<file path="src/rtl/sim_uart_fifo.sv">
// Buffered UART: TX and RX FIFOs around a serial transmitter and receiver, all on clk_50.
// Both FSMs drive their state onto debug outputs. Each FIFO side uses valid/ready: a transfer happens on the edge where both are high.

module sim_uart_fifo_buf #(
  parameter int WIDTH = 8,
  parameter int DEPTH = 16
) (
  input  logic                   clk_i,
  input  logic                   rst_i,
  input  logic                   push_i,
  input  logic                   pop_i,
  input  logic [WIDTH-1:0]       data_i,
  output logic [WIDTH-1:0]       data_o,
  output logic [$clog2(DEPTH):0] count_o
);
  localparam int AW = $clog2(DEPTH);
  localparam logic [AW:0] FULL = (AW+1)'(DEPTH);

  logic [WIDTH-1:0] mem_q [DEPTH];
  logic [AW-1:0]    wr_ptr_q, wr_ptr_d;
  logic [AW-1:0]    rd_ptr_q, rd_ptr_d;
  logic [AW:0]      count_q, count_d;
  logic             do_push, do_pop;

  // A pop in the same cycle frees the slot a push into a full buffer needs.
  assign do_pop  = pop_i && (count_q != '0);
  assign do_push = push_i && ((count_q != FULL) || do_pop);

  always_comb begin
    wr_ptr_d = wr_ptr_q;
    rd_ptr_d = rd_ptr_q;
    count_d  = count_q;
    if (do_push) wr_ptr_d = wr_ptr_q + AW'(1);
    if (do_pop)  rd_ptr_d = rd_ptr_q + AW'(1);
    case ({do_push, do_pop})
      2'b10:   count_d = count_q + (AW+1)'(1);
      2'b01:   count_d = count_q - (AW+1)'(1);
      default: count_d = count_q;
    endcase
  end

  always_ff @(posedge clk_i) begin
    if (rst_i) begin
      wr_ptr_q <= '0;
      rd_ptr_q <= '0;
      count_q  <= '0;
    end else begin
      wr_ptr_q <= wr_ptr_d;
      rd_ptr_q <= rd_ptr_d;
      count_q  <= count_d;
    end
  end

  always_ff @(posedge clk_i) begin
    if (do_push) mem_q[wr_ptr_q] <= data_i;
  end

  assign data_o  = mem_q[rd_ptr_q];
  assign count_o = count_q;
endmodule

module sim_uart_fifo #(
  parameter int DIVISOR    = 434,
  parameter int DATA_BITS  = 8,
  parameter int PARITY     = 0,
  parameter int STOP_BITS  = 1,
  parameter int FIFO_DEPTH = 16
) (
  input  logic                        clk_50,
  input  logic                        reset,
  input  logic                        rx_i,
  output logic                        tx_o,
  input  logic [DATA_BITS-1:0]        tx_data,
  input  logic                        tx_valid,
  output logic                        tx_ready,
  output logic [DATA_BITS-1:0]        rx_data,
  output logic                        rx_valid,
  input  logic                        rx_ready,
  output logic                        rx_parity_err,
  output logic                        rx_frame_err,
  output logic                        rx_overrun,
  output logic [$clog2(FIFO_DEPTH):0] tx_count,
  output logic [$clog2(FIFO_DEPTH):0] rx_count,
  output logic [2:0]                  tx_state_o,
  output logic [2:0]                  rx_state_o
);
  localparam int CNTW = $clog2(FIFO_DEPTH) + 1;
  localparam int CW   = $clog2(DIVISOR * STOP_BITS);
  localparam logic [CNTW-1:0] FULL     = CNTW'(FIFO_DEPTH);
  localparam logic [CW-1:0]   BIT_END  = CW'(DIVISOR - 1);
  localparam logic [CW-1:0]   HALF_END = CW'(DIVISOR / 2 - 1);
  // The IDLE cycle that pops the next character supplies the last stop cycle.
  localparam logic [CW-1:0]   STOP_END = CW'(DIVISOR * STOP_BITS - 2);
  localparam logic [2:0]      LAST_BIT = 3'(DATA_BITS - 1);
  localparam logic            HAS_PAR  = (PARITY != 0);
  localparam logic            PAR_ODD  = (PARITY == 1);

  typedef enum logic [2:0] {
    TX_IDLE   = 3'd0,
    TX_START  = 3'd1,
    TX_DATA   = 3'd2,
    TX_PARITY = 3'd3,
    TX_STOP   = 3'd4
  } tx_state_e;

  typedef enum logic [2:0] {
    RX_IDLE      = 3'd0,
    RX_START     = 3'd1,
    RX_DATA      = 3'd2,
    RX_PARITY    = 3'd3,
    RX_STOP      = 3'd4,
    RX_WAIT_HIGH = 3'd5
  } rx_state_e;

  // ---------------- TX path ----------------
  logic [DATA_BITS-1:0] tx_head;
  logic                 tx_pop;
  tx_state_e            tx_state_q, tx_state_d;
  logic [CW-1:0]        tx_cnt_q, tx_cnt_d;
  logic [2:0]           tx_bit_q, tx_bit_d;
  logic [DATA_BITS-1:0] tx_shift_q, tx_shift_d;
  logic                 tx_par_q, tx_par_d;
  logic                 tx_o_q, tx_o_d;

  assign tx_ready = (tx_count != FULL);

  sim_uart_fifo_buf #(.WIDTH(DATA_BITS), .DEPTH(FIFO_DEPTH)) u_tx_fifo (
    .clk_i   (clk_50),
    .rst_i   (reset),
    .push_i  (tx_valid && tx_ready),
    .pop_i   (tx_pop),
    .data_i  (tx_data),
    .data_o  (tx_head),
    .count_o (tx_count)
  );

  // tx_o is registered from the current state, so the line lags the FSM by one cycle.
  always_comb begin
    tx_state_d = tx_state_q;
    tx_cnt_d   = tx_cnt_q;
    tx_bit_d   = tx_bit_q;
    tx_shift_d = tx_shift_q;
    tx_par_d   = tx_par_q;
    tx_pop     = 1'b0;
    tx_o_d     = 1'b1;
    case (tx_state_q)
      TX_IDLE: begin
        if (tx_count != '0) begin
          tx_pop     = 1'b1;
          tx_shift_d = tx_head;
          tx_par_d   = (^tx_head) ^ PAR_ODD;
          tx_cnt_d   = '0;
          tx_state_d = TX_START;
        end
      end
      TX_START: begin
        tx_o_d = 1'b0;
        if (tx_cnt_q == BIT_END) begin
          tx_cnt_d   = '0;
          tx_bit_d   = '0;
          tx_state_d = TX_DATA;
        end else begin
          tx_cnt_d = tx_cnt_q + CW'(1);
        end
      end
      TX_DATA: begin
        tx_o_d = tx_shift_q[0];
        if (tx_cnt_q == BIT_END) begin
          tx_cnt_d   = '0;
          tx_shift_d = tx_shift_q >> 1;
          tx_bit_d   = tx_bit_q + 3'd1;
          if (tx_bit_q == LAST_BIT) tx_state_d = HAS_PAR ? TX_PARITY : TX_STOP;
        end else begin
          tx_cnt_d = tx_cnt_q + CW'(1);
        end
      end
      TX_PARITY: begin
        tx_o_d = tx_par_q;
        if (tx_cnt_q == BIT_END) begin
          tx_cnt_d   = '0;
          tx_state_d = TX_STOP;
        end else begin
          tx_cnt_d = tx_cnt_q + CW'(1);
        end
      end
      TX_STOP: begin
        if (tx_cnt_q == STOP_END) begin
          tx_cnt_d   = '0;
          tx_state_d = TX_IDLE;
        end else begin
          tx_cnt_d = tx_cnt_q + CW'(1);
        end
      end
      default: tx_state_d = TX_IDLE;
    endcase
  end

  always_ff @(posedge clk_50) begin
    if (reset) begin
      tx_state_q <= TX_IDLE;
      tx_cnt_q   <= '0;
      tx_bit_q   <= '0;
      tx_shift_q <= '0;
      tx_par_q   <= 1'b0;
      tx_o_q     <= 1'b1;
    end else begin
      tx_state_q <= tx_state_d;
      tx_cnt_q   <= tx_cnt_d;
      tx_bit_q   <= tx_bit_d;
      tx_shift_q <= tx_shift_d;
      tx_par_q   <= tx_par_d;
      tx_o_q     <= tx_o_d;
    end
  end

  assign tx_o       = tx_o_q;
  assign tx_state_o = tx_state_q;

  // ---------------- RX path ----------------
  logic                 rx_sync1_q, rx_sync2_q, rx_prev_q;
  logic                 rx_s;
  rx_state_e            rx_state_q, rx_state_d;
  logic [CW-1:0]        rx_cnt_q, rx_cnt_d;
  logic [2:0]           rx_bit_q, rx_bit_d;
  logic [DATA_BITS-1:0] rx_shift_q, rx_shift_d;
  logic                 rx_perr_q, rx_perr_d;
  logic                 rx_push, rx_pop, rx_overrun_q;
  logic [DATA_BITS+1:0] rx_head;

  assign rx_s = rx_sync2_q;

  always_comb begin
    rx_state_d = rx_state_q;
    rx_cnt_d   = rx_cnt_q;
    rx_bit_d   = rx_bit_q;
    rx_shift_d = rx_shift_q;
    rx_perr_d  = rx_perr_q;
    rx_push    = 1'b0;
    case (rx_state_q)
      RX_IDLE: begin
        if (rx_prev_q && !rx_s) begin
          rx_cnt_d   = '0;
          rx_state_d = RX_START;
        end
      end
      RX_START: begin
        if (rx_cnt_q == HALF_END) begin
          rx_cnt_d   = '0;
          rx_bit_d   = '0;
          rx_perr_d  = 1'b0;
          rx_state_d = rx_s ? RX_IDLE : RX_DATA;
        end else begin
          rx_cnt_d = rx_cnt_q + CW'(1);
        end
      end
      RX_DATA: begin
        if (rx_cnt_q == BIT_END) begin
          rx_cnt_d   = '0;
          rx_shift_d = {rx_s, rx_shift_q[DATA_BITS-1:1]};
          rx_bit_d   = rx_bit_q + 3'd1;
          if (rx_bit_q == LAST_BIT) rx_state_d = HAS_PAR ? RX_PARITY : RX_STOP;
        end else begin
          rx_cnt_d = rx_cnt_q + CW'(1);
        end
      end
      RX_PARITY: begin
        if (rx_cnt_q == BIT_END) begin
          rx_cnt_d   = '0;
          rx_perr_d  = rx_s ^ (^rx_shift_q) ^ PAR_ODD;
          rx_state_d = RX_STOP;
        end else begin
          rx_cnt_d = rx_cnt_q + CW'(1);
        end
      end
      RX_STOP: begin
        if (rx_cnt_q == BIT_END) begin
          rx_cnt_d   = '0;
          rx_push    = 1'b1;
          rx_state_d = rx_s ? RX_IDLE : RX_WAIT_HIGH;
        end else begin
          rx_cnt_d = rx_cnt_q + CW'(1);
        end
      end
      RX_WAIT_HIGH: begin
        if (rx_s) rx_state_d = RX_IDLE;
      end
      default: rx_state_d = RX_IDLE;
    endcase
  end

  always_ff @(posedge clk_50) begin
    if (reset) begin
      rx_sync1_q   <= 1'b1;
      rx_sync2_q   <= 1'b1;
      rx_prev_q    <= 1'b1;
      rx_state_q   <= RX_IDLE;
      rx_cnt_q     <= '0;
      rx_bit_q     <= '0;
      rx_shift_q   <= '0;
      rx_perr_q    <= 1'b0;
      rx_overrun_q <= 1'b0;
    end else begin
      rx_sync1_q   <= rx_i;
      rx_sync2_q   <= rx_sync1_q;
      rx_prev_q    <= rx_sync2_q;
      rx_state_q   <= rx_state_d;
      rx_cnt_q     <= rx_cnt_d;
      rx_bit_q     <= rx_bit_d;
      rx_shift_q   <= rx_shift_d;
      rx_perr_q    <= rx_perr_d;
      rx_overrun_q <= rx_push && (rx_count == FULL) && !rx_pop;
    end
  end

  sim_uart_fifo_buf #(.WIDTH(DATA_BITS + 2), .DEPTH(FIFO_DEPTH)) u_rx_fifo (
    .clk_i   (clk_50),
    .rst_i   (reset),
    .push_i  (rx_push),
    .pop_i   (rx_pop),
    .data_i  ({rx_shift_q, rx_perr_q, ~rx_s}),
    .data_o  (rx_head),
    .count_o (rx_count)
  );

  // Head fields are forced to zero while empty so stale memory never shows.
  assign rx_valid      = (rx_count != '0);
  assign rx_pop        = rx_valid && rx_ready;
  assign rx_data       = rx_valid ? rx_head[DATA_BITS+1:2] : '0;
  assign rx_parity_err = rx_valid && rx_head[1];
  assign rx_frame_err  = rx_valid && rx_head[0];
  assign rx_overrun    = rx_overrun_q;
  assign rx_state_o    = rx_state_q;
endmodule
</file>
<file path="config.mk">
export PLATFORM = asap7
export DESIGN_NAME = sim_uart_fifo
export DESIGN_NICKNAME = d
export VERILOG_FILES = /design/src/rtl/sim_uart_fifo.sv
export SDC_FILE = /design/constraint.sdc
export NUM_CORES = 1
export LEC_CHECK = 0
export BUFFER_PORTS_ARGS = -buffer_cell BUFx4_ASAP7_75t_R
export CELL_PAD_IN_SITES_DETAIL_PLACEMENT = 2
export CELL_PAD_IN_SITES_GLOBAL_PLACEMENT = 2
export CORE_MARGIN = 1
export CORE_UTILIZATION = 42
export CORNER = WC
export CTS_CLUSTER_DIAMETER = 50
export CTS_CLUSTER_SIZE = 25
export DETAILED_ROUTE_END_ITERATION = 8
export MAX_ROUTING_LAYER = M5
export PLACE_DENSITY_LB_ADDON = 0.1
export SYNTH_ARGS = -nofsm -noshare
export SYNTH_HDL_FRONTEND = slang
export SYNTH_HIERARCHICAL = 1
export SYNTH_MINIMUM_KEEP_SIZE = 0
export SYNTH_SLANG_ARGS = --single-unit
</file>
<file path="constraint.sdc">
# times in ps, capacitances in fF
create_clock -name clk_50 -period 930 [get_ports clk_50]
set_input_delay 139.5 -clock clk_50 [delete_from_list [all_inputs] [get_ports clk_50]]
set_output_delay 139.5 -clock clk_50 [all_outputs]
set_load 10 [all_outputs]
</file>
==> After elaboration in Yosys (flattened, before gate mapping) <==
Memory sizes are Yosys's and may differ from the RTL's. A register that Yosys moved wholly into a read port is not among the register bits.
Index checks and enable logic that the tools add are counted.
{ "op_classes": {"addsub": 12, "n_mul": 0, "div_mod_pow": 0, "n_lt_le_gt_ge": 0, "eq_ne": 35, "shift": 0, "mux": 53, "bitwise": 2, "n_reduce_logical": 41} }
{ "ops": {"columns": ["cell", "n"], "rows": [
  ["$mux W3", 18],
  ["$mux W9", 6],
  ["$pmux W9 S3", 2],
  ["$eq A9 B9 Y1 const B", 3],
  ["$ne A2 B2 Y1 const B", 13],
  ["$mux W8", 3],
  ["$pmux W5 S2", 2],
  ["$add A9 B1 Y9 const B", 2],
  ["$pmux W3 S6", 1],
  ["$add A4 B1 Y4 const B", 4],
  ["$mux W4", 4],
  ["$pmux W8 S2", 1],
  ["$reduce_xor A8 Y1", 2],
  ["$eq A3 B3 Y1 const B", 5],
  ["$pmux W3 S5", 1],
  ["$eq A3 B2 Y1 const B", 4],
  ["$pmux W3 S2", 2],
  ["$reduce_and A3 Y1", 4],
  ["$reduce_bool A2 Y1", 6],
  ["$logic_and A1 B1 Y1", 11],
  ["$add A5 B1 Y5 const B", 2],
  ["$mux W1", 10],
  ["$ne A5 B5 Y1 const B", 2],
  ["$reduce_bool A5 Y1", 2],
  ["20 further kinds", 33]
]} }
{ "totals": {"reg_bits": 79, "latch_bits": 0, "ramBits": 288, "romBits": 0, "in_bits": 13, "out_inout_bits": 30, "elab_cells": 166, "mem_count": 2} }
{ "memory_table": {"columns": ["name", "words", "word_bits", "rd", "rd_clocked_by_memory_dff", "wr", "line_no", "text"], "rows": [
  ["u_rx_fifo.mem_q", 16, 10, 1, 1, 1, "19", "logic [WIDTH-1:0] mem_q [DEPTH];"],
  ["u_tx_fifo.mem_q", 16, 8, 1, 1, 1, "19", null]
]} }

==> Logic depth before layout (Yosys ltp) <==
Gate-level depths: netlist of run 1.
{ "depth": {"ltp_word": 8, "ltp_mapped": 17, "mapped_depth_nobuf": 15} }

==> Cells and area by module <==
Netlist of run 1, hierarchy kept.
{ "by_module_without_submodules": {"columns": ["mod", "n_inst", "cells_each", "area_each_um2", "seq_area_each_um2"], "rows": [
  ["sim_uart_fifo_buf (u_rx_fifo)", 1, 981, 123.536, 51.613],
  ["sim_uart_fifo_buf (u_tx_fifo)", 1, 809, 101.477, 42.282],
  ["sim_uart_fifo", 1, 381, 47.822, 15.455]
]} }

==> Worst setup path before layout of run 1 <==
Ideal clock, no wire load.
{ "synth_path": {"kind": "flip-flop to flip-flop", "from": "register u_tx_fifo.count_q[4], in the netlist u_tx_fifo/count_o[4]", "to": "register u_tx_fifo.count_q[3], in the netlist u_tx_fifo/count_o[3]", "t_arrival_ps": 880.0, "required_time_ps": 901.9, "slack_ps": 21.9, "path_stages_with_launch": 18, "n_path_buf": 2, "path_cell_list": "DFFHQNx1 > BUFx3 > INVx1 > OR5x1 > NAND3x1 > BUFx2 > INVx1 > INVx1 > OR3x1 > INVx1 > FAx1 > INVx1 > FAx1 > INVx1 > OR4x1 > OA211x2 > XNOR2x2 > AND2x2"} }
{ "synth_between": {"elab_chain_cells": 8, "elab_cells_between_ends": 12, "classes_between": "eq/ne (3); mux (3); reduce/logical (6)"} }
{ "synth_lines": {"columns": ["item", "line_no", "text"], "rows": [
  ["start: declaration", "22", "logic [AW:0] count_q, count_d;"],
  ["start signal: assignment", "50", "count_q <= count_d;"],
  ["$reduce_bool A5 Y1 (*)", "148", "if (tx_count != '0) begin"],
  ["$mux W1 (*)", "148", null],
  ["$mux W1 (*)", "146", "case (tx_state_q)"],
  ["named net tx_pop", "117", "logic tx_pop;"],
  ["$logic_and A1 B1 Y1 (*)", "26", "assign do_pop = pop_i && (count_q != '0);"],
  ["$logic_or A1 B1 Y1", "27", "assign do_push = push_i && ((count_q != FULL) || do_pop);"],
  ["$logic_and A1 B1 Y1", "27", null],
  ["$eq A2 B1 Y1 or $eq A2 B2 Y1 (tied branches)", "35", "case ({do_push, do_pop})"],
  ["$pmux W5 S2 or $reduce_bool A2 Y1 (tied branches)", null, null]
]} }
Mark *: on every way through the listed nets, which the timed path passes. The rest lies on a longest branch.
A chain may end at the register's enable or synchronous reset.

==> results of run 1 <==
[final timing paths]
check | from | end | cells after the start
setup / recovery | flip-flop | rx_data[6] | 7
setup reg to reg | u_tx_fifo/count_o[0] | u_tx_fifo/count_o[3] | 15
hold / removal | rx_i | rx_sync1_q | 2
hold reg to reg | rx_sync1_q | rx_s | 1
[kinds of logic after synthesis]
kind of cell	synth area share (%)
AND/OR/NAND/NOR	25.3
adder cells (fa/ha/maj)	0.299
flip-flops	40.1
buffers and inverters	10.2
XOR/XNOR	2.06
AO/OA/AOI/OAI	22.1
[final cells by class]
cell class | instances | area, sq um | share of cell area [%]
Sequential cell | 375 | 109 | 39.9
Tap cell | 236 | 6.88 | 2.51
Clock buffer | 24 | 6.02 | 2.20
Inverter | 214 | 9.51 | 3.47
Timing Repair Buffer | 72 | 6.72 | 2.45
Multi-Input combinational cell | 1379 | 136 | 49.5
[power breakdown]
part	total [mW]	switching, mW	internal (mW)	leakage (nW)
sequential	0.476	0.0339	0.441	1120
clock	0.228	0.122	0.105	128
combinational	0.334	0.154	0.177	2350
[metrics by stage]
stage                     instances  total power [mW]  setup slack (ps)  hold WS (ps)  cell area (sq um)
after floorplan                2171             0.800              21.9          67.4                273
after global placement         2276             0.822               118          69.0                268
after detailed placement       2276             0.824               101          68.8                268
after CTS                      2300              1.04              64.5          51.5                274
after global routing           2300              1.07              39.2          47.6                274
final                          2300              1.04              73.2          56.5                274
[sequential cells by signal (all words and copies together) (netlist names), 3 cells and up, named ones only]
signal,flops
u_tx_fifo/rd_ptr_q,4
rx_shift_q,8
u_tx_fifo/mem_q,128
tx_cnt_q,9
tx_shift_q,8
rx_state_o,3
rx_bit_q,3
tx_bit_q,3
u_rx_fifo/mem_q,160
u_tx_fifo/count_o,5
rx_cnt_q,9
u_rx_fifo/rd_ptr_q,4
tx_state_o,3
u_rx_fifo/wr_ptr_q,4
u_tx_fifo/wr_ptr_q,4
u_rx_fifo/count_o,5
[per-layer routing]
layer	GRT usage [%]	up-vias	routed length (microns)
M2	21.6	10000	2550
M6	-	0	0
M1	-	6974	-
M3	21.0	368	3130
M4	1.27	51	218
M5	1.05	0	70
M7	-	-	0
[layout by cell type, fill, tap and decap left out, types with 3 or more instances in the layout]
cell type,count
AND2x2,44
AND3x1,65
AND4x1,41
AND5x1,5
AO21x1,279
AO21x2,13
AO221x1,7
AOI211x1,3
AOI21x1,9
BUFx16f,16
BUFx2,28
BUFx4,42
BUFx5,5
BUFx8,3
DFFHQNx1,371
FAx1,4
INVx1,211
NAND2x1,224
NAND2x2,3
NAND3x1,8
NOR2x1,216
NOR3x1,4
OA211x2,153
OA21x2,72
OA31x2,5
OAI21x1,40
OR2x2,35
OR3x1,65
OR4x1,21
OR5x1,16
XNOR2x2,23
XOR2x2,11
==> flow_metrics.tcl, run 1 <==
set metrics [dict create \
    status "finished clean" \
    crit_path_max_fanout 27 \
    yosys-top-cells-count "375 x DFFHQNx1, 279 x AO21x1, 224 x NAND2x1" \
    crit_buf_inv 2 \
    p_leak_nw 3600 \
    n_antenna_cell 0 \
    synth_top_area_cell "DFFHQNx1" \
    yosysTopAreaCellShare_pct 40.1 \
    drv_cap 0 \
    drtIter0Drc 412 \
    synth_area_leaders "DFFHQNx1 40%, AO21x1 8.9%, NAND2x1 7.2%" \
    criticalPathCategory "flip-flop to output pin" \
    ys_ff_latch 375 \
    dieArea_sq_um 756 \
    critPathMaxStageDelay_ps 157 \
    num_vias 17400 \
    cts.sinks 375 \
    area_growth_pct 0.513 \
    cts_tree "done" \
    place_congestion 0.591 \
    cts.htree.levels 1 \
    core_sq_um 646 \
    worstPathArrival_ps 717 \
    rsz0062_at_grt "false" \
    insertion_delay_ps 131 \
    nets 2077 \
    async_flop_share_pct 0 \
    ios 43 \
    die_y_microns 27.5 \
    clk_path_buf_depth 3 \
    grt.overflow.total 0 \
    cp.required_ps 791 \
    path_clk_slew_ps 27 \
    slowest_stage "DFFHQNx3" \
    grt_pass1_vias 17200 \
    nFillCells 3985 \
    r2r_slack_ps 100 \
    portBuffers 42 \
    period_share_pct 92.1 \
    final-setup-viol-count 0 \
    dr.pass1.iters 4 \
    ir_worst_vdd_mv 1.49 \
    grt_pass1_wl_mm 9.27 \
    drive_gt1_share_pct 22.7 \
    rows 94 \
    hp-class "primary input to flip-flop" \
    synth_most_common_cell "DFFHQNx1" \
    ctsHoldBuffers 0 \
    period_needed_ps 857 \
    grtUsageTotal_pct 12.2 \
    crit_chain "INVx1 > OA211x2 > OR3x1 > AND3x1 > AO21x1 > AND2x2 > BUFx4" \
    setup-tns-final_ps 0 \
    wl_per_cell_microns 2.60 \
    place_hpwl_mm 3.96 \
    power_density_nw_per_um2 3780 \
    syn_area_per_cell_sq_um 0.126 \
    clock.fmax_mhz 1170 \
    grt_max_degree 48 \
    ctsResizeCount 0 \
    slew_headroom_pct 13.1 \
    slew_violations 0 \
    cp_top_family "buffers and inverters" \
    cp-end-kind "output pin" \
    drc_errors 0 \
    cts-buffers-inserted 18 \
    post-route-util_pct 42.5 \
    routed_wl_mm 5.97 \
    synth_cell_types 42 \
    synth_ff_type "DFFHQNx1" \
    ant_nets 0 \
    fin_skew_ps 15.9 \
    seq_area_frac_synth_pct 40.1 \
    postCtsSetupRepairBufs 0 \
    root_buffer "BUFx8" \
    syn-num-nets 2188 \
    initial_utilization_pct 42.3 \
    die-width_microns 27.5 \
    vias_per_cell 7.57 \
    cp-start-kind "flip-flop" \
    final_hold_viol_count 0 \
    netlist_instances 2171 \
    ys_warn_count 34 \
    tightestPinTransition_ps 278 \
    synth_area_sq_um 273 \
]
Power figures use the tool's default switching activity.
==> run 2, diff against run 1 <==
- CELL_PAD_IN_SITES_DETAIL_PLACEMENT: 2 -> 0
- CELL_PAD_IN_SITES_GLOBAL_PLACEMENT: 2 -> 1
- CORE_UTILIZATION: 42 -> 50
==> run 2 against run 1 <==
  * Flip-flop and latch count unchanged
  * Combinational power about the same
  * Wire length down 12%
  * Count of clock-buffer cells in the layout up 1
  * Critical endpoint unchanged
==> flow_metrics.tcl, run 2 (synthesis results as in run 1) <==
set metrics [dict create \
    placed_area_sq_um 266 \
    hold-worst-slack_ps 59.1 \
    cp-end-kind "output pin" \
    slew_violations 0 \
    cts.htree.levels 1 \
    period_needed_ps 848 \
    nFillCells 2793 \
    rsz0062_at_grt "false" \
    cts-buffers-inserted 18 \
    pre_cts_slack_ps 110 \
    top_register "u_rx_fifo/mem_q" \
    drv_cap 0 \
    tightestPinTransition_ps 254 \
    drive_gt1_share_pct 22.7 \
    insertion_delay_ps 129 \
    final-setup-viol-count 0 \
    largest_reg_flops 160 \
    numPlacedInstances 2209 \
    final_cells 2234 \
    grt_pass1_wl_mm 8.10 \
    grt.overflow.total 0 \
    routed_wl_mm 5.25 \
    crit_path_max_fanout 29 \
    dr.pass1.iters 4 \
    cp.required_ps 791 \
    ir_worst_vdd_mv 1.46 \
    largestRegisters "u_rx_fifo/mem_q x160, u_tx_fifo/mem_q x128" \
    period_share_pct 91.1 \
    place_congestion 0.614 \
    nets 2074 \
    status "finished clean" \
    root_buffer "BUFx8" \
    ant_nets 0 \
    ctsResizeCount 0 \
    drc_errors 0 \
    setup-tns-final_ps 0 \
    fin_skew_ps 13.6 \
    final_hold_viol_count 0 \
    die_y_microns 25.4 \
    clk_path_buf_depth 3 \
    cts_tree "done" \
    ios 43 \
    multiInputGateArea_sq_um 136 \
    worstPathArrival_ps 708 \
    criticalPathCategory "flip-flop to output pin" \
    hp-class "primary input to flip-flop" \
    place_hpwl_mm 3.37 \
    portBuffers 42 \
    power_density_nw_per_um2 3800 \
    drtIter0Drc 423 \
    p_total_mw 1.03 \
    die-width_microns 25.4 \
    cp-start-kind "flip-flop" \
    path_clk_slew_ps 26 \
    slew_headroom_pct 20.5 \
    initial_utilization_pct 50.4 \
    wl_per_cell_microns 2.35 \
    core_sq_um 542 \
    num_vias 17000 \
    postCtsSetupRepairBufs 0 \
    post-route-util_pct 50.3 \
    ctsHoldBuffers 0 \
    layout_setup_ws_ps 82.4 \
    mostFrequentLayoutCells "371 x DFFHQNx1, 279 x AO21x1, 224 x NAND2x1, 216 x NOR2x1, 210 x INVx1" \
    n_antenna_cell 0 \
    cts.sinks 375 \
    grtUsageTotal_pct 12.5 \
    rows 86 \
    area_growth_pct -0.230 \
    grt_max_degree 59 \
    final_common_cell "DFFHQNx1" \
    seq_area_sq_um 109 \
    clock.fmax_mhz 1180 \
    vias_per_cell 7.61 \
    dieArea_sq_um 643 \
    final_area_sq_um 272 \
    grt_pass1_vias 15400 \
    p_leak_nw 3600 \
]
==> run 2: cell types whose count changed in the layout (fill, tap and decap cells not counted) <==
cell / before / now
BUFx2: 28 / 26
BUFx3: 2 / 4
BUFx5: 5 / 2
BUFx6f: 0 / 1
INVx1: 211 / 210
INVx2: 1 / 2
==> run 2: where the power goes <==
part	switching (mW)	internal, mW
clock network	0.120	0.106
logic	0.155	0.177
registers	0.0301	0.441
total	0.305	0.725
==> run 2: worst max-delay path, cell delays in order, from the launching register on <==
cell and delay, ps:
DFFHQNx3 158, INVx1 118, OA211x2 98, OA21x2 38, AO21x1 40, AO21x1 34
AND2x2 31, BUFx4 54
==> run 2: final cells by class <==
| type | count | area share, % |
|---|---|---|
| multi-input combinational | 1379 | 49.8 |
| tap | 172 | 1.84 |
| clock buffer | 25 | 2.24 |
| timing repair buffer | 69 | 2.38 |
| sequential | 375 | 40.2 |
| inverter | 214 | 3.50 |
==> run 2: path summary, 6_finish.rpt <==
path | startpoint | end | slack [ps] | depth (start not counted)
min reg2reg | rx_sync1_q | rx_s | 69 | 1
min | rx_i | rx_sync1_q | 59 | 2
max | flip-flop | rx_data[6] | 82 | 7
max reg2reg | u_tx_fifo/count_o[0] | u_tx_fifo/count_o[3] | 115 | 15
==> run 2: layer usage <==
layer	up-vias	GRT usage, %	wire length [microns]
M7	-	-	0
M5	0	0.928	48
M4	48	1.54	257
M6	0	-	0
M1	6970	-	-
M3	538	20.5	2640
M2	9450	23.3	2310
==> run 3, diff against run 2 <==
- ABC_CLOCK_PERIOD_IN_PS: unset -> 970
- clock period: 930 -> 970 ps (I/O delays scaled with it)
==> run 3 against run 2 <==
  * Register-to-register slack got worse by 44 ps
  * Via count shrank 0.29%
  * Critical path type is now flip-flop to flip-flop
  * Final cell count is 0.40% higher
==> flow_metrics.tcl, run 3 (synthesis results as in run 1) <==
set metrics [dict create \
    clk_path_buf_depth 3 \
    cp-start-kind "flip-flop" \
    routed_wl_mm 5.25 \
    cts.htree.levels 1 \
    switchingPower_mw 0.293 \
    worst-path-stages 15 \
    ant_nets 0 \
    root_buffer "BUFx8" \
    drtIter0Drc 389 \
    largestRegisters "u_rx_fifo/mem_q x160, u_tx_fifo/mem_q x128" \
    crit_chain "INVx1 > OR5x1 > NAND3x1 > INVx1 > INVx1 > OR3x1 > INVx1 > FAx1 > INVx1 > FAx1 > INVx1 > OR4x1 > OA211x2 > XNOR2x2 > AND2x2" \
    setup-tns-final_ps 0 \
    reg2reg_from "u_tx_fifo/count_o[0]" \
    vias_per_cell 7.56 \
    path_common_cell "INVx1" \
    slew_headroom_pct 17.4 \
    timing.rr.end "u_tx_fifo/count_o[3]" \
    nFillCells 2827 \
    holdCritStartpoint "rx_sync1_q" \
    cp-end-kind "flip-flop" \
    placed_area_sq_um 266 \
    dr.pass1.iters 4 \
    num_vias 17000 \
    sw_frac_of_total_pct 29.4 \
    status "finished clean" \
    ios 43 \
    holdPathStages 1 \
    drv_cap 0 \
    crit_path_max_fanout 12 \
    grt_pass1_wl_mm 8.09 \
    ctsHoldBuffers 0 \
    crit_buf_inv 6 \
    slowest_stage "OR5x1" \
    power_density_nw_per_um2 3650 \
    die-width_microns 25.4 \
    insertion_delay_ps 129 \
    final_common_cell "DFFHQNx1" \
    period_needed_ps 899 \
    fin_skew_ps 14.6 \
    mostFrequentLayoutCells "371 x DFFHQNx1, 279 x AO21x1, 224 x NAND2x1, 216 x NOR2x1, 210 x INVx1" \
    drc_errors 0 \
    p_leak_nw 3610 \
    top_register "u_rx_fifo/mem_q" \
    wl_m2_mm 2.28 \
    dieArea_sq_um 643 \
    wl_per_cell_microns 2.34 \
    worstPathArrival_ps 1012 \
    final_cells 2243 \
    grt_max_degree 78 \
    tightestPinTransition_ps 264 \
    die_y_microns 25.4 \
    grt_pass1_vias 15500 \
    hp-class "flip-flop to flip-flop" \
    multiInputGateArea_sq_um 136 \
    drive_gt1_share_pct 23.0 \
    final_area_sq_um 273 \
    clock.fmax_mhz 1110 \
    r2r_slack_ps 71 \
    area_growth_pct 0.0106 \
    rsz0062_at_grt "false" \
    combPwrFrac_pct 31.7 \
    grt.overflow.total 0 \
    place_hpwl_mm 3.40 \
    cts_tree "done" \
    critPathMaxStageDelay_ps 97 \
    criticalPathCategory "flip-flop to flip-flop" \
    m3WireLength_mm 2.64 \
    cts-buffers-inserted 18 \
    cts.sinks 375 \
    p_total_mw 0.996 \
    p_seq_share_pct 45.9 \
    pwr-share-clk_pct 22.4 \
    final-setup-viol-count 0 \
    nets 2076 \
    m4_length_microns 232 \
    holdPathEnd "rx_s" \
    ir_worst_vdd_mv 1.73 \
    portBuffers 42 \
    seq_area_sq_um 109 \
    n_antenna_cell 0 \
    numPlacedInstances 2211 \
    cp.required_ps 1083 \
    final_hold_viol_count 0 \
    period_share_pct 92.7 \
    grtUsageTotal_pct 12.5 \
    rows 86 \
    slew_violations 0 \
    postCtsSetupRepairBufs 0 \
    core_sq_um 542 \
    cp_top_family "simple AND/OR/NAND/NOR gates" \
    path_clk_slew_ps 27 \
    largest_reg_flops 160 \
    p_int_mw 0.700 \
    initial_utilization_pct 50.4 \
    place_congestion 0.617 \
    r2r_cells 15 \
    ctsResizeCount 0 \
]
-- run 3: worst max path at each step --
stage | startpoint | to | slack [ps]
2_1_floorplan | u_tx_fifo/count_o[4] | u_tx_fifo/count_o[3] | 62
5_1_grt | u_tx_fifo/count_o[2] | u_tx_fifo/count_o[3] | 23
4_1_cts | u_tx_fifo/count_o[0] | u_tx_fifo/count_o[3] | 70
3_3_place_gp | u_tx_fifo/count_o[0] | u_tx_fifo/count_o[3] | 75
6_report | u_tx_fifo/count_o[0] | u_tx_fifo/count_o[3] | 71
3_5_place_dp | u_tx_fifo/count_o[0] | u_tx_fifo/count_o[3] | 68
-- run 3: final cells by class --
type | instances | area share, %
repair buffers | 71 | 2.43
multi-input cells | 1379 | 49.7
inverters | 214 | 3.49
clock buffers | 32 | 2.42
flip-flops and latches | 375 | 40.1
well taps | 172 | 1.84
-- run 3: stage by stage --
| step | utilization [%] | hold WS, ps | worst slack (ps) |
|---|---|---|---|
| floorplan | - | 67.4 | 61.9 |
| global placement | 49.2 | 70.2 | 74.7 |
| detailed placement | 49.2 | 71.2 | 67.7 |
| CTS | 50.4 | 56.9 | 69.7 |
| global route | 50.4 | 53.1 | 22.5 |
| finish | 50.4 | 64.3 | 70.6 |
-- run 3: routing by layer --
| metal | GRT usage [%] | vias to the layer above | share of wire, % |
|---|---|---|---|
| M6 | - | 0 | 0 |
| M2 | 22.8 | 9458 | 44 |
| M7 | - | - | 0 |
| M3 | 20.6 | 456 | 50 |
| M1 | - | 6980 | - |
| M4 | 1.53 | 63 | 4.4 |
| M5 | 1.29 | 0 | 1.7 |
-- run 3: power by group through the flow --
stage	clock [mW]	combinational [mW]	sequential (mW)
global placement	0	0.316	0.470
global route	0.236	0.332	0.459
floorplan	0	0.309	0.458
CTS	0.227	0.318	0.457
detailed placement	0	0.316	0.470
finish	0.223	0.316	0.457
